This run uses the ASAP7 PDK with modified .lib files. The gates' delay, capacitance and power values were changed, so the results differ from those of the original ASAP7. The other PDK files (.lef, .gds, wire RC) are unchanged.

[src/rtl/seg7_scan_ctrl.sv]
// seg7_scan_ctrl: time-multiplexed BCD 7-segment scanner with a tear-free frame buffer.
// Optional leading-zero blanking is built when SEG_LZB_EN is defined.
module seg7_scan_ctrl #(
    parameter int unsigned DIGITS    = 4,
    parameter int unsigned DIV       = 1000,
    parameter int unsigned BLANK_CYC = 2
) (
    input  logic                clk,
    input  logic                rst_n,
    input  logic                enable,
    input  logic                load,
    input  logic [4*DIGITS-1:0] digits_in,
    output logic [6:0]          seg,
    output logic [DIGITS-1:0]   an,
    output logic                frame_done
);

    localparam int unsigned DW = 4 * DIGITS;
    localparam int unsigned CW = (DIV > 1) ? $clog2(DIV) : 1;
    localparam int unsigned IW = (DIGITS > 1) ? $clog2(DIGITS) : 1;

    localparam logic [CW-1:0] CNT_LAST  = CW'(DIV - 1);
    localparam logic [CW-1:0] CNT_BLAST = CW'((BLANK_CYC == 0) ? 32'd0 : BLANK_CYC - 1);
    localparam logic [IW-1:0] IDX_LAST  = IW'(DIGITS - 1);

    typedef enum logic [1:0] {
        IDLE  = 2'd0,
        BLANK = 2'd1,
        SHOW  = 2'd2
    } state_t;

    localparam state_t SLOT_START = (BLANK_CYC == 0) ? SHOW : BLANK;

    state_t            state, state_n;
    logic [CW-1:0]     cnt, cnt_n;
    logic [IW-1:0]     idx, idx_n, idx_inc;
    logic [DW-1:0]     shadow, shadow_n;
    logic [DW-1:0]     pending, pending_n;
    logic              pending_valid, pending_valid_n;
    logic [6:0]        seg_n;
    logic [DIGITS-1:0] an_n, an_sel, lzb;
    logic              frame_done_n;
    logic [3:0]        cur_digit;
    logic              cur_blank;
    logic              boundary;

    function automatic logic [6:0] decode(input logic [3:0] d);
        case (d)
            4'd0:    return 7'b1111110;
            4'd1:    return 7'b0110000;
            4'd2:    return 7'b1101101;
            4'd3:    return 7'b1111001;
            4'd4:    return 7'b0110011;
            4'd5:    return 7'b1011011;
            4'd6:    return 7'b1011111;
            4'd7:    return 7'b1110000;
            4'd8:    return 7'b1111111;
            4'd9:    return 7'b1111011;
            default: return 7'b0110111;
        endcase
    endfunction

`ifdef SEG_LZB_EN
    logic lead;

    // Zeros above the highest nonzero digit are blanked; digit 0 always shows.
    always_comb begin
        lead = 1'b1;
        lzb  = '0;
        for (int k = int'(DIGITS) - 1; k >= 0; k--) begin
            lead   = lead && (shadow[4*k +: 4] == 4'd0);
            lzb[k] = lead && (k != 0);
        end
    end
`else
    assign lzb = '0;
`endif

    // Select the digit, its blanking flag and its anode for the current slot.
    always_comb begin
        cur_digit = 4'd0;
        cur_blank = 1'b0;
        an_sel    = '0;
        for (int k = 0; k < int'(DIGITS); k++) begin
            if (idx == IW'(k)) begin
                cur_digit = shadow[4*k +: 4];
                cur_blank = lzb[k];
                an_sel[k] = 1'b1;
            end
        end
    end

    assign idx_inc  = (idx == IDX_LAST) ? '0 : idx + IW'(1);
    assign boundary = enable && (state == SHOW) && (cnt == CNT_LAST) && (idx == IDX_LAST);

    // Next-state, counters, frame buffers and next output values.
    always_comb begin
        state_n         = state;
        cnt_n           = cnt;
        idx_n           = idx;
        shadow_n        = shadow;
        pending_n       = pending;
        pending_valid_n = pending_valid;
        seg_n           = '0;
        an_n            = '0;
        frame_done_n    = boundary;

        if (load) begin
            pending_n       = digits_in;
            pending_valid_n = 1'b1;
        end

        if (!enable) begin
            state_n = IDLE;
            cnt_n   = '0;
            idx_n   = '0;
        end else begin
            case (state)
                IDLE: begin
                    state_n = SLOT_START;
                    cnt_n   = '0;
                    idx_n   = '0;
                end
                BLANK: begin
                    cnt_n = cnt + CW'(1);
                    if (cnt == CNT_BLAST) state_n = SHOW;
                end
                SHOW: begin
                    an_n  = an_sel;
                    seg_n = cur_blank ? 7'd0 : decode(cur_digit);
                    if (cnt == CNT_LAST) begin
                        cnt_n   = '0;
                        idx_n   = idx_inc;
                        state_n = SLOT_START;
                    end else begin
                        cnt_n = cnt + CW'(1);
                    end
                end
                default: state_n = IDLE;
            endcase
        end

        // Shadow only changes while idle or exactly at a frame boundary.
        if ((state == IDLE) || boundary) begin
            if (load)               shadow_n = digits_in;
            else if (pending_valid) shadow_n = pending;
            pending_valid_n = 1'b0;
        end
    end

    always_ff @(posedge clk or negedge rst_n) begin
        if (!rst_n) begin
            state         <= IDLE;
            cnt           <= '0;
            idx           <= '0;
            shadow        <= '0;
            pending       <= '0;
            pending_valid <= 1'b0;
            seg           <= '0;
            an            <= '0;
            frame_done    <= 1'b0;
        end else begin
            state         <= state_n;
            cnt           <= cnt_n;
            idx           <= idx_n;
            shadow        <= shadow_n;
            pending       <= pending_n;
            pending_valid <= pending_valid_n;
            seg           <= seg_n;
            an            <= an_n;
            frame_done    <= frame_done_n;
        end
    end

endmodule

[config.mk]
export PLATFORM = asap7
export DESIGN_NAME = seg7_scan_ctrl
export DESIGN_NICKNAME = d
export VERILOG_FILES = /design/src/rtl/seg7_scan_ctrl.sv
export SDC_FILE = /design/constraint.sdc
export NUM_CORES = 1
export LEC_CHECK = 0
export ABC_AREA = 1
export BUFFER_PORTS_ARGS = -buffer_cell BUFx3_ASAP7_75t_R
export CAP_MARGIN = 10
export CORE_ASPECT_RATIO = 1.75
export CORE_MARGIN = 0.75
export CORE_UTILIZATION = 54
export CORNER = WC
export CTS_CLUSTER_SIZE = 25
export DETAILED_ROUTE_END_ITERATION = 8
export PLACE_DENSITY = 0.75
export SETUP_SLACK_MARGIN = 50.0
export SLEW_MARGIN = 20
export SYNTH_ARGS = -nofsm -noshare
export SYNTH_HDL_FRONTEND = slang
export SYNTH_SLANG_ARGS = --single-unit
export WC_NLDM_LIB_FILES = /design/modified/asap7sc7p5t_AO_RVT_SS_nldm_211120.lib /design/modified/asap7sc7p5t_INVBUF_RVT_SS_nldm_220122.lib /design/modified/asap7sc7p5t_OA_RVT_SS_nldm_211120.lib /design/modified/asap7sc7p5t_SIMPLE_RVT_SS_nldm_211120.lib /design/modified/asap7sc7p5t_SEQ_RVT_SS_nldm_220123.lib
[constraint.sdc]
# times in ps, capacitances in fF
create_clock -name clk -period 712 [get_ports clk]
set_input_delay 0 -clock clk [delete_from_list [all_inputs] [get_ports clk]]
set_output_delay 0 -clock clk [all_outputs]
set_load 10 [all_outputs]
[asap7_excerpts/config.mk]
# Excerpt of asap7/config.mk
# A value set with ?= is a default, which the design's own settings replace.
export DONT_USE_CELLS          = *x1p*_ASAP7* *xp*_ASAP7*
export DONT_USE_CELLS          += SDF* ICG*
export IO_PLACER_H             ?= M4
export IO_PLACER_V             ?= M5
export PLACE_DENSITY ?= 0.60
export MIN_ROUTING_LAYER       ?= M2
export MIN_CLK_ROUTING_LAYER   ?= M4
export MAX_ROUTING_LAYER       ?= M7
[asap7_excerpts/tech.lef]
# Excerpt of asap7/lef/asap7_tech_1x_201209.lef
LAYER M2
  TYPE ROUTING ;
  DIRECTION HORIZONTAL ;
  WIDTH 0.018 ;
  PITCH 0.045 0.036 ;
END M2
LAYER M3
  TYPE ROUTING ;
  DIRECTION VERTICAL ;
  PITCH 0.036 ;
  WIDTH 0.018 ;
END M3
LAYER M4
  TYPE ROUTING ;
  DIRECTION HORIZONTAL ;
  PITCH 0.048 ;
  WIDTH 0.024 ;
END M4
LAYER M5
  TYPE ROUTING ;
  DIRECTION VERTICAL ;
  PITCH 0.048 ;
  WIDTH 0.024 ;
END M5
LAYER M6
  TYPE ROUTING ;
  DIRECTION HORIZONTAL ;
  PITCH 0.064 ;
  WIDTH 0.032 ;
END M6
LAYER M7
  TYPE ROUTING ;
  DIRECTION VERTICAL ;
  PITCH 0.064 ;
  WIDTH 0.032 ;
  TYPE ROUTING ;
  DIRECTION VERTICAL ;
END M7
# Excerpt of asap7/lef/asap7sc7p5t_28_R_1x_220121a.lef
SITE asap7sc7p5t
  CLASS CORE ;
  SIZE 0.054 BY 0.270 ;
END asap7sc7p5t
[asap7_excerpts/setRC.tcl]
# Excerpt of asap7/setRC.tcl
# Resistance in kohm and capacitance in fF, per um of wire. Final timing uses extracted values instead.
set_layer_rc -layer M2 -resistance 4.62311E-02 -capacitance 1.84542E-01
set_layer_rc -layer M3 -resistance 3.63251E-02 -capacitance 1.53955E-01
set_layer_rc -layer M4 -resistance 2.03083E-02 -capacitance 1.89434E-01
set_layer_rc -layer M5 -resistance 1.93005E-02 -capacitance 1.71593E-01
set_layer_rc -layer M6 -resistance 1.18619E-02 -capacitance 1.76146E-01
set_layer_rc -layer M7 -resistance 1.25311E-02 -capacitance 1.47030E-01
set_wire_rc -signal -resistance 3.23151E-02 -capacitance 1.73323E-01
set_wire_rc -clock -resistance 5.13971E-02 -capacitance 1.44549E-01
[asap7_excerpts/modified/cells.lib]
/* Modified .lib (not the original ASAP7 values) */
/* Excerpt of the modified library that the flow read. It holds, for a selection of cell families,
   the type with the most instances after synthesis. Some cells of the worst setup path after layout
   are included. Some of that path's arcs have their delay table, with only the index points near
   the path's slews and loads. The other tables are samples, cut to their first index points. All
   files have the units and conditions of the first. Everything else is left out. */
/* /design/modified/asap7sc7p5t_AO_RVT_SS_nldm_211120.lib (modified) */
library (asap7sc7p5t_AO_RVT_SS_nldm_211120) {
  delay_model : table_lookup;
  capacitive_load_unit (1,ff);
  leakage_power_unit : "1pW";
  time_unit : "1ps";
  voltage_unit : "1V";
  input_threshold_pct_fall : 50;
  input_threshold_pct_rise : 50;
  nom_voltage : 0.63;
  output_threshold_pct_fall : 50;
  output_threshold_pct_rise : 50;
  slew_lower_threshold_pct_fall : 10;
  slew_lower_threshold_pct_rise : 10;
  slew_upper_threshold_pct_fall : 90;
  slew_upper_threshold_pct_rise : 90;
  lu_table_template (delay_template_7x7_x1) {
    variable_1 : input_net_transition;
    variable_2 : total_output_net_capacitance;
  }
  power_lut_template (power_template_7x7_x1) {
    variable_1 : input_transition_time;
    variable_2 : total_output_net_capacitance;
  }
  cell (AO21x1_ASAP7_75t_R) {
    area : 0.08748;
    leakage_power () {
      value : 3254.96;
    }
    pin (Y) {
      direction : output;
      function : "(A1 * A2) + (B)";
      timing () {
        related_pin : "A1";
        timing_sense : positive_unate;
        timing_type : combinational;
        cell_fall (delay_template_7x7_x1) {
          index_1 ("80, 160, 320");
          index_2 ("1.44, 2.88");
          values ( \
            "44.0009, 50.6867", \
            "53.9645, 60.8834", \
            "67.402, 74.6815" \
          );
        }
      }
      internal_power () {
        related_pin : "B";
        when : "(!A1 * !A2)";
        rise_power (power_template_7x7_x1) {
          index_1 ("5, 10");
          index_2 ("0.72, 1.44");
          values ( \
            "0.0553202, 0.0571349", \
            "0.0537177, 0.0556027" \
          );
        }
      }
    }
    pin (A1) {
      direction : input;
      capacitance : 0.581392;
      rise_capacitance : 0.581392;
      fall_capacitance : 0.572978;
    }
    pin (A2) {
      direction : input;
      capacitance : 0.596925;
      rise_capacitance : 0.596656;
      fall_capacitance : 0.596925;
    }
    pin (B) {
      direction : input;
      capacitance : 0.597929;
      rise_capacitance : 0.593635;
      fall_capacitance : 0.597929;
    }
  }
}
/* /design/modified/asap7sc7p5t_INVBUF_RVT_SS_nldm_220122.lib (modified) */
library (asap7sc7p5t_INVBUF_RVT_SS_nldm_211120) {
  lu_table_template (delay_template_7x7_x1) {
    variable_1 : input_net_transition;
    variable_2 : total_output_net_capacitance;
  }
  cell (BUFx2_ASAP7_75t_R) {
    area : 0.0729;
    leakage_power () {
      value : 3488.92;
    }
    pin (Y) {
      direction : output;
      function : "A";
    }
    pin (A) {
      direction : input;
      capacitance : 0.59767;
      rise_capacitance : 0.59767;
      fall_capacitance : 0.597522;
    }
  }
  cell (BUFx3_ASAP7_75t_R) {
    area : 0.08748;
    pin (Y) {
      direction : output;
      function : "A";
      timing () {
        related_pin : "A";
        timing_sense : positive_unate;
        timing_type : combinational;
        cell_fall (delay_template_7x7_x1) {
          index_1 ("20, 40");
          index_2 ("23.04, 46.08");
          values ( \
            "58.5539, 90.6732", \
            "64.4098, 96.5255" \
          );
        }
      }
    }
    pin (A) {
      direction : input;
      capacitance : 0.693494;
      rise_capacitance : 0.693434;
      fall_capacitance : 0.693494;
    }
  }
  cell (INVx1_ASAP7_75t_R) {
    area : 0.04374;
    leakage_power () {
      value : 876.876;
    }
    pin (Y) {
      direction : output;
      function : "!A";
      timing () {
        related_pin : "A";
        timing_sense : negative_unate;
        timing_type : combinational;
        cell_rise (delay_template_7x7_x1) {
          index_1 ("5, 10, 20");
          index_2 ("0.72, 1.44, 2.88");
          values ( \
            "8.54499, 12.576, 20.5357", \
            "10.0667, 14.1256, 22.0943", \
            "13.0806, 17.2248, 25.2114" \
          );
        }
      }
    }
    pin (A) {
      direction : input;
      capacitance : 0.515102;
      rise_capacitance : 0.515102;
      fall_capacitance : 0.51452;
    }
  }
}
/* /design/modified/asap7sc7p5t_OA_RVT_SS_nldm_211120.lib (modified) */
library (asap7sc7p5t_OA_RVT_SS_nldm_211120) {
  lu_table_template (delay_template_7x7_x1) {
    variable_1 : input_net_transition;
    variable_2 : total_output_net_capacitance;
  }
  cell (OAI21x1_ASAP7_75t_R) {
    area : 0.11664;
    leakage_power () {
      value : 2138.32;
    }
    pin (Y) {
      direction : output;
      function : "(!A1 * !A2) + (!B)";
      timing () {
        related_pin : "A2";
        timing_sense : negative_unate;
        timing_type : combinational;
        cell_fall (delay_template_7x7_x1) {
          index_1 ("40, 80, 160");
          index_2 ("0.72, 1.44, 2.88");
          values ( \
            "16.997, 20.4562, 26.8086", \
            "22.171, 26.6762, 34.34", \
            "29.0528, 35.2146, 45.4248" \
          );
        }
      }
    }
    pin (A1) {
      direction : input;
      capacitance : 1.02824;
      rise_capacitance : 1.02824;
      fall_capacitance : 1.01848;
    }
    pin (A2) {
      direction : input;
      capacitance : 0.874367;
      rise_capacitance : 0.874367;
      fall_capacitance : 0.872499;
    }
    pin (B) {
      direction : input;
      capacitance : 1.16756;
      rise_capacitance : 1.16664;
      fall_capacitance : 1.16756;
    }
  }
}
/* /design/modified/asap7sc7p5t_SIMPLE_RVT_SS_nldm_211120.lib (modified) */
library (asap7sc7p5t_SIMPLE_RVT_SS_nldm_211120) {
  lu_table_template (delay_template_7x7_x1) {
    variable_1 : input_net_transition;
    variable_2 : total_output_net_capacitance;
  }
  power_lut_template (power_template_7x7_x1) {
    variable_1 : input_transition_time;
    variable_2 : total_output_net_capacitance;
  }
  cell (AND3x4_ASAP7_75t_R) {
    area : 0.20412;
    leakage_power () {
      value : 7699.11;
    }
    pin (Y) {
      direction : output;
      function : "(A * B * C)";
      timing () {
        related_pin : "A";
        timing_sense : positive_unate;
        timing_type : combinational;
        cell_rise (delay_template_7x7_x1) {
          index_1 ("5, 10");
          index_2 ("2.88, 5.76, 11.52");
          values ( \
            "42.7044, 50.3775, 63.2514", \
            "44.2508, 51.9466, 64.8925" \
          );
        }
      }
    }
    pin (A) {
      direction : input;
      capacitance : 0.864575;
      rise_capacitance : 0.864142;
      fall_capacitance : 0.864575;
    }
    pin (B) {
      direction : input;
      capacitance : 0.825505;
      rise_capacitance : 0.825505;
      fall_capacitance : 0.794914;
    }
    pin (C) {
      direction : input;
      capacitance : 0.855136;
      rise_capacitance : 0.855136;
      fall_capacitance : 0.822625;
    }
  }
  cell (NAND2x1_ASAP7_75t_R) {
    area : 0.08748;
    leakage_power () {
      value : 1856.22;
    }
    pin (Y) {
      direction : output;
      function : "(!A) + (!B)";
      internal_power () {
        related_pin : "B";
        rise_power (power_template_7x7_x1) {
          index_1 ("5, 10");
          index_2 ("0.72, 1.44, 2.88");
          values ( \
            "0.106835, 0.110177, 0.112608", \
            "0.102448, 0.106632, 0.10953" \
          );
        }
      }
    }
    pin (A) {
      direction : input;
      capacitance : 1.08213;
      rise_capacitance : 1.08213;
      fall_capacitance : 1.04413;
    }
    pin (B) {
      direction : input;
      capacitance : 1.0816;
      rise_capacitance : 1.08149;
      fall_capacitance : 1.0816;
    }
  }
  cell (NAND2x2_ASAP7_75t_R) {
    area : 0.1458;
    pin (Y) {
      direction : output;
      function : "(!A) + (!B)";
      timing () {
        related_pin : "B";
        timing_sense : negative_unate;
        timing_type : combinational;
        cell_rise (delay_template_7x7_x1) {
          index_1 ("20, 40, 80");
          index_2 ("1.44, 2.88, 5.76");
          values ( \
            "15.0504, 19.1216, 27.2813", \
            "19.7785, 25.1409, 33.5621", \
            "26.3753, 33.5764, 44.9194" \
          );
        }
      }
    }
    pin (A) {
      direction : input;
      capacitance : 2.09573;
      rise_capacitance : 2.09573;
      fall_capacitance : 2.02449;
    }
    pin (B) {
      direction : input;
      capacitance : 2.23581;
      rise_capacitance : 2.23581;
      fall_capacitance : 2.23311;
    }
  }
  cell (NOR2x1_ASAP7_75t_R) {
    area : 0.08748;
    leakage_power () {
      value : 1771.81;
    }
    pin (Y) {
      direction : output;
      function : "(!A * !B)";
    }
    pin (A) {
      direction : input;
      capacitance : 1.08124;
      rise_capacitance : 1.05006;
      fall_capacitance : 1.08124;
    }
    pin (B) {
      direction : input;
      capacitance : 1.099;
      rise_capacitance : 1.099;
      fall_capacitance : 1.09702;
    }
  }
  cell (NOR2x2_ASAP7_75t_R) {
    area : 0.1458;
    pin (Y) {
      direction : output;
      function : "(!A * !B)";
      timing () {
        related_pin : "A";
        timing_sense : negative_unate;
        timing_type : combinational;
        cell_fall (delay_template_7x7_x1) {
          index_1 ("40, 80");
          index_2 ("2.88, 5.76");
          values ( \
            "34.4247, 43.7559", \
            "47.2028, 59.8569" \
          );
        }
      }
    }
    pin (A) {
      direction : input;
      capacitance : 2.08165;
      rise_capacitance : 2.02232;
      fall_capacitance : 2.08165;
    }
    pin (B) {
      direction : input;
      capacitance : 2.2163;
      rise_capacitance : 2.2163;
      fall_capacitance : 2.2134;
    }
  }
  cell (OR3x1_ASAP7_75t_R) {
    area : 0.08748;
    leakage_power () {
      value : 1273.84;
    }
    pin (Y) {
      direction : output;
      function : "(A) + (B) + (C)";
      timing () {
        related_pin : "A";
        timing_sense : positive_unate;
        timing_type : combinational;
        cell_rise (delay_template_7x7_x1) {
          index_1 ("5, 10");
          index_2 ("0.72, 1.44, 2.88");
          values ( \
            "16.7482, 20.9911, 29.1214", \
            "18.2665, 22.5303, 30.6989" \
          );
        }
      }
    }
    pin (A) {
      direction : input;
      capacitance : 0.477786;
      rise_capacitance : 0.477786;
      fall_capacitance : 0.477142;
    }
    pin (B) {
      direction : input;
      capacitance : 0.444486;
      rise_capacitance : 0.438749;
      fall_capacitance : 0.444486;
    }
    pin (C) {
      direction : input;
      capacitance : 0.444939;
      rise_capacitance : 0.437166;
      fall_capacitance : 0.444939;
    }
  }
  cell (TIEHIx1_ASAP7_75t_R) {
    area : 0.04374;
    leakage_power () {
      value : 2.57303;
    }
    pin (H) {
      direction : output;
      function : "1";
    }
  }
}
/* /design/modified/asap7sc7p5t_SEQ_RVT_SS_nldm_220123.lib (modified) */
library (asap7sc7p5t_SEQ_RVT_SS_nldm_220123) {
  lu_table_template (delay_template_7x7) {
    variable_1 : input_net_transition;
    variable_2 : total_output_net_capacitance;
  }
  power_lut_template (passive_power_template_7x1) {
    variable_1 : input_transition_time;
  }
  cell (DFFASRHQNx1_ASAP7_75t_R) {
    area : 0.37908;
    leakage_power () {
      value : 9130.01;
    }
    pin (QN) {
      direction : output;
      function : "IQN";
      timing () {
        related_pin : "CLK";
        timing_sense : non_unate;
        timing_type : rising_edge;
        cell_fall (delay_template_7x7) {
          index_1 ("20, 40, 80");
          index_2 ("2.88, 5.76");
          values ( \
            "123.659, 146.875", \
            "131.472, 154.672", \
            "143.962, 167.186" \
          );
        }
      }
    }
    pin (CLK) {
      direction : input;
      capacitance : 0.564177;
      rise_capacitance : 0.564177;
      fall_capacitance : 0.563415;
      internal_power () {
        when : "(!D * !RESETN * !SETN * !QN)";
        rise_power (passive_power_template_7x1) {
          index_1 ("5, 10");
          values ( \
            "0.180428, 0.179092" \
          );
        }
      }
    }
    pin (D) {
      direction : input;
      capacitance : 0.686154;
      rise_capacitance : 0.686154;
      fall_capacitance : 0.678201;
    }
    pin (RESETN) {
      direction : input;
      capacitance : 0.915233;
      rise_capacitance : 0.915233;
      fall_capacitance : 0.911386;
    }
    pin (SETN) {
      direction : input;
      capacitance : 1.33433;
      rise_capacitance : 1.33433;
      fall_capacitance : 1.33367;
    }
    ff (IQN,IQNN) {
      clear : "!SETN";
      clocked_on : "CLK";
      next_state : "!D";
      preset : "!RESETN";
    }
  }
}
(results with the modified .lib)
# The excerpt's cells in the synthesized netlist

Cells by type:

| library cell                  | count | total area (um2) |
|---|---|---|
| DFFASRHQNx1                   | 59    | 22.366 |
| INVx1                         | 49    | 2.143 |
| AO21x1                        | 35    | 3.062 |
| NAND2x1                       | 35    | 3.062 |
| NOR2x1                        | 24    | 2.100 |
| NAND2x2                       | 14    | 2.041 |
| OR3x1                         | 12    | 1.050 |
| OAI21x1                       | 11    | 1.283 |
| BUFx2                         | 6     | 0.437 |
| AND3x4                        | 5     | 1.021 |
| BUFx3                         | 3     | 0.262 |
| NOR2x2                        | 1     | 0.146 |
| TIEHIx1                       | 1     | 0.044 |
| types not in the excerpt (17) | 71    | 9.069 |
| all cells                     | 326   | 48.085 |

# Worst setup path after layout, arc by arc

Loads are pin plus wire capacitance. Wire resistance can move a delay away from a plain table lookup.

Path type: register to register
Launch clock arrival: 78.4 ps

Arcs:

| library cell | pins      | transitions  | wire delay to the input (ps) | input transition (ps) | load (fF) | cell delay (ps) |
|---|---|---|---|---|---|---|
| DFFASRHQNx1  | CLK to QN | rise to fall | 0.0                          | 27.4                  | 4.08      | 136.1 |
| NAND2x1      | A to Y    | fall to rise | 0.1                          | 83.2                  | 2.74      | 47.4 |
| NOR2x2       | A to Y    | rise to fall | 0.3                          | 53.9                  | 2.95      | 39.1 |
| NAND3x2      | A to Y    | fall to rise | 0.2                          | 38.1                  | 4.33      | 30.6 |
| OAI21x1      | A2 to Y   | rise to fall | 0.3                          | 42.6                  | 0.78      | 17.6 |
| BUFx3        | A to Y    | fall to fall | 0.1                          | 20.1                  | 36.91     | 70.5 |
| AO21x1       | A1 to Y   | fall to fall | 14.1                         | 130.7                 | 2.36      | 54.6 |
| NAND2x2      | B to Y    | fall to rise | 0.1                          | 28.8                  | 0.88      | 15.3 |

Arrival time: 504.8 ps
Required time: 757.7 ps
Setup slack: 252.9 ps

(results with the modified .lib)
==> flow_summary.toml <==
[run_status]
status = "complete, no violations"

[final_layout]
most-common-layout-cells = "BUFx2 (60), DFFASRHQNx1 (59), TIEHIx1 (59), INVx1 (49)"
final_common_cell = "BUFx2"
antenna_cells = 0
finalNetCount = 493
drive_gt1_frac = 0.311
flow.area_growth_from_synthesis_pct = 25.5
instances_no_fill = 568

[drt]
firstDrtPassIters = 4
final_antenna_net_count = 0
vias_per_cell = 5.42
drc = 0
route.vias.total = 3079
wl_um = 768
drt_iter0_markers = 28
wl_per_cell_um = 1.35

[job]
max_cap_viol_count = 0

[placement]
pre_cts_slack_ps = 260
dp_hpwl_um = 555
port_buffers = 31
dp.cells = 499
place.gp.congestion = 0.544

[power_and_ir_drop]
ir_drop_v = 0.00109
leakagePower_nw = 1020
p_per_area_nw_per_um2 = 3780
swShare = 0.482
p_seq_frac = 0.341
cellInternalPower_mw = 0.117
p_comb_frac = 0.430
pwr-share-clk = 0.229
p_switching_mw = 0.110

[setup_path]
worst-path-max-fanout = 33
crit_buf_inv = 1
worstPathArrival_ps = 505
worstPathRequired_ps = 758
rr_worst_depth = 7
r2r_start = "cnt[3]$_DFFE_PN0P_"
crit_path_end_kind = "register"
reg2reg_to = "shadow[15]$_DFFE_PN0P_"
crit_type = "reg -> reg"
cp_cell_sequence = "NAND2x1 > NOR2x2 > NAND3x2 > OAI21x1 > BUFx3 > AO21x1 > NAND2x2"
crit_cells = 7
reg2reg_slack_ps = 253
slowest_stage = "DFFASRHQNx1"
critPathMaxStageDelay_ps = 136
critical_path.startpoint_type = "register"
path_delay_family = "flip-flops"

[grt]
grt_start_max_net_pins = 34
grt_pass1_wl_um = 1330
grt_overflow = 0
track_usage = 0.0863
grt_pass1_vias = 3143

[floorplan]
io_pins = 32
rows = 46
die_h_um = 14.0
die_w_um = 8.63
dieArea_um2 = 121
start_util = 0.547
core_um2 = 87.9

[timing]
hold_viol = 0
fin_tns_setup_ps = 0
maxSlewHeadroom = 0.276
drv_slew = 0
worst_clock_skew_ps = 7.20
worst_pin_slew_ps = 232
min_period_ps = 459
finalSetupViolations = 0
max_freq_mhz = 2180
whs_ps = 4.07
rsz0062_at_grt = "false"
fin_crit_sh = 0.645
fin_ws_ps = 253

[cts]
clock_latency_ps = 80
cts-root-buf = "BUFx4"
cts.path.max_buffers = 2
htreeDepth = 3
clock_sinks = 59
cts_tree = "done"
numCtsBuffers = 9
clkTransAtPathRegs_ps = 29
ctsResizeCount = 0

[synth]
yosys_warnings = 1
seq_area_frac_synth = 0.465
synth_area_per_cell_um2 = 0.148
synth_cell_types = 30
yosysTopAreaCellShare = 0.465
ys_seq_elements = 59
synth_area_leader_cell = "DFFASRHQNx1"
syn_inst = 326
syn_area_um2 = 48.1
yosys-top-cells-area = "DFFASRHQNx1 (47%), NAND3x1 (6.7%), AO21x1 (6.4%)"

[min_path]
holdCritPathClass = "in -> async"
[synth_stat cells (all sizes together)]
library cell and instances:
TIEHI 1, BUF 13, DFFASRHQN 59, OR5 1
AOI21 18, AOI211 3, NOR2 25, NAND3 21
AND2 4, OAI21 11, OR2 3, OA21 4
AND4 1, OR4 1, INV 57, AO21 38
OR3 12, NAND2 49, AND3 5
[power by group through the flow]
stage | sequential (mW) | clock [mW] | combinational [mW]
floorplan | 0.0770 | 0 | 0.0856
global route | 0.0789 | 0.0555 | 0.104
global placement | 0.0789 | 0 | 0.0915
CTS | 0.0779 | 0.0528 | 0.0984
detailed placement | 0.0792 | 0 | 0.0932
finish | 0.0777 | 0.0524 | 0.0982
[worst reg2reg max path, stage delays in order, from the launching register on]
cell and delay (ps):
DFFASRHQNx1 136, NAND2x1 48, NOR2x2 39, NAND3x2 31, OAI21x1 18, BUFx3 71
AO21x1 69, NAND2x2 15
[sequential cells by signal, indices dropped and copies added, names as in the netlist]
signal / count
pending: 16
shadow: 16
cnt: 10
seg: 7
an: 4
idx: 2
state: 2
frame_done: 1
pending_valid: 1
[per-stage QoR]
stage	total power, mW	area [um2]	utilization
3_3_place_gp	0.170	55.0	0.626
6_report	0.228	60.4	0.687
2_1_floorplan	0.163	50.6	-
5_1_grt	0.238	60.4	0.687
3_5_place_dp	0.172	55.0	0.626
4_1_cts	0.229	60.4	0.687
[how the worst max path moves through the flow]
stage                                  start                endpoint  slack, ps
after global routing      cnt[3]$_DFFE_PN0P_  shadow[12]$_DFFE_PN0P_        242
after CTS                 cnt[3]$_DFFE_PN0P_  shadow[12]$_DFFE_PN0P_        257
after global placement    cnt[3]$_DFFE_PN0P_  shadow[12]$_DFFE_PN0P_        268
after detailed placement  cnt[3]$_DFFE_PN0P_  shadow[12]$_DFFE_PN0P_        260
after floorplan           idx[1]$_DFFE_PN0P_        seg[2]$_DFF_PN0_        302
final                     cnt[3]$_DFFE_PN0P_  shadow[15]$_DFFE_PN0P_        253
[routing by layer]
layer / routed length (um) / share of wire / vias to the layer above / global-route usage
M6: 0 / 0 / 0 / 0
M5: 20 / 0.026 / 0 / 0.0335
M7: 0 / 0 / - / 0
M4: 42 / 0.055 / 26 / 0.0263
M3: 468 / 0.61 / 109 / 0.211
M1: - / - / 1264 / -
M2: 237 / 0.31 / 1680 / 0.144
[layout make-up]
| type | instances | area (um2) |
|---|---|---|
| repair buffers | 91 | 7.10 |
| clock inverters | 3 | 0.248 |
| fillers | 488 | 27.5 |
| clock buffers | 11 | 1.11 |
| flip-flops and latches | 59 | 22.4 |
| inverters | 57 | 2.68 |
| tie cells | 59 | 2.58 |
| well taps | 92 | 2.68 |
| multi-input cells | 196 | 21.6 |
[repair_timing]
action                    4_1_cts  5_1_grt
hold endpoints to repair       73        0
setup buffers                   0        0
hold buffers                   55        0
[cells by family (layout without fill, tap and decap cells)]
family,count (synthesis),in the layout,synth area share
and+or+nand+nor,122,122,0.289
AOI/OAI and AO/OA,74,74,0.160
buffers and inverters,70,162,0.0849
DFF,59,59,0.465
other,1,59,0.000910
(Power assumes the default switching activity.)
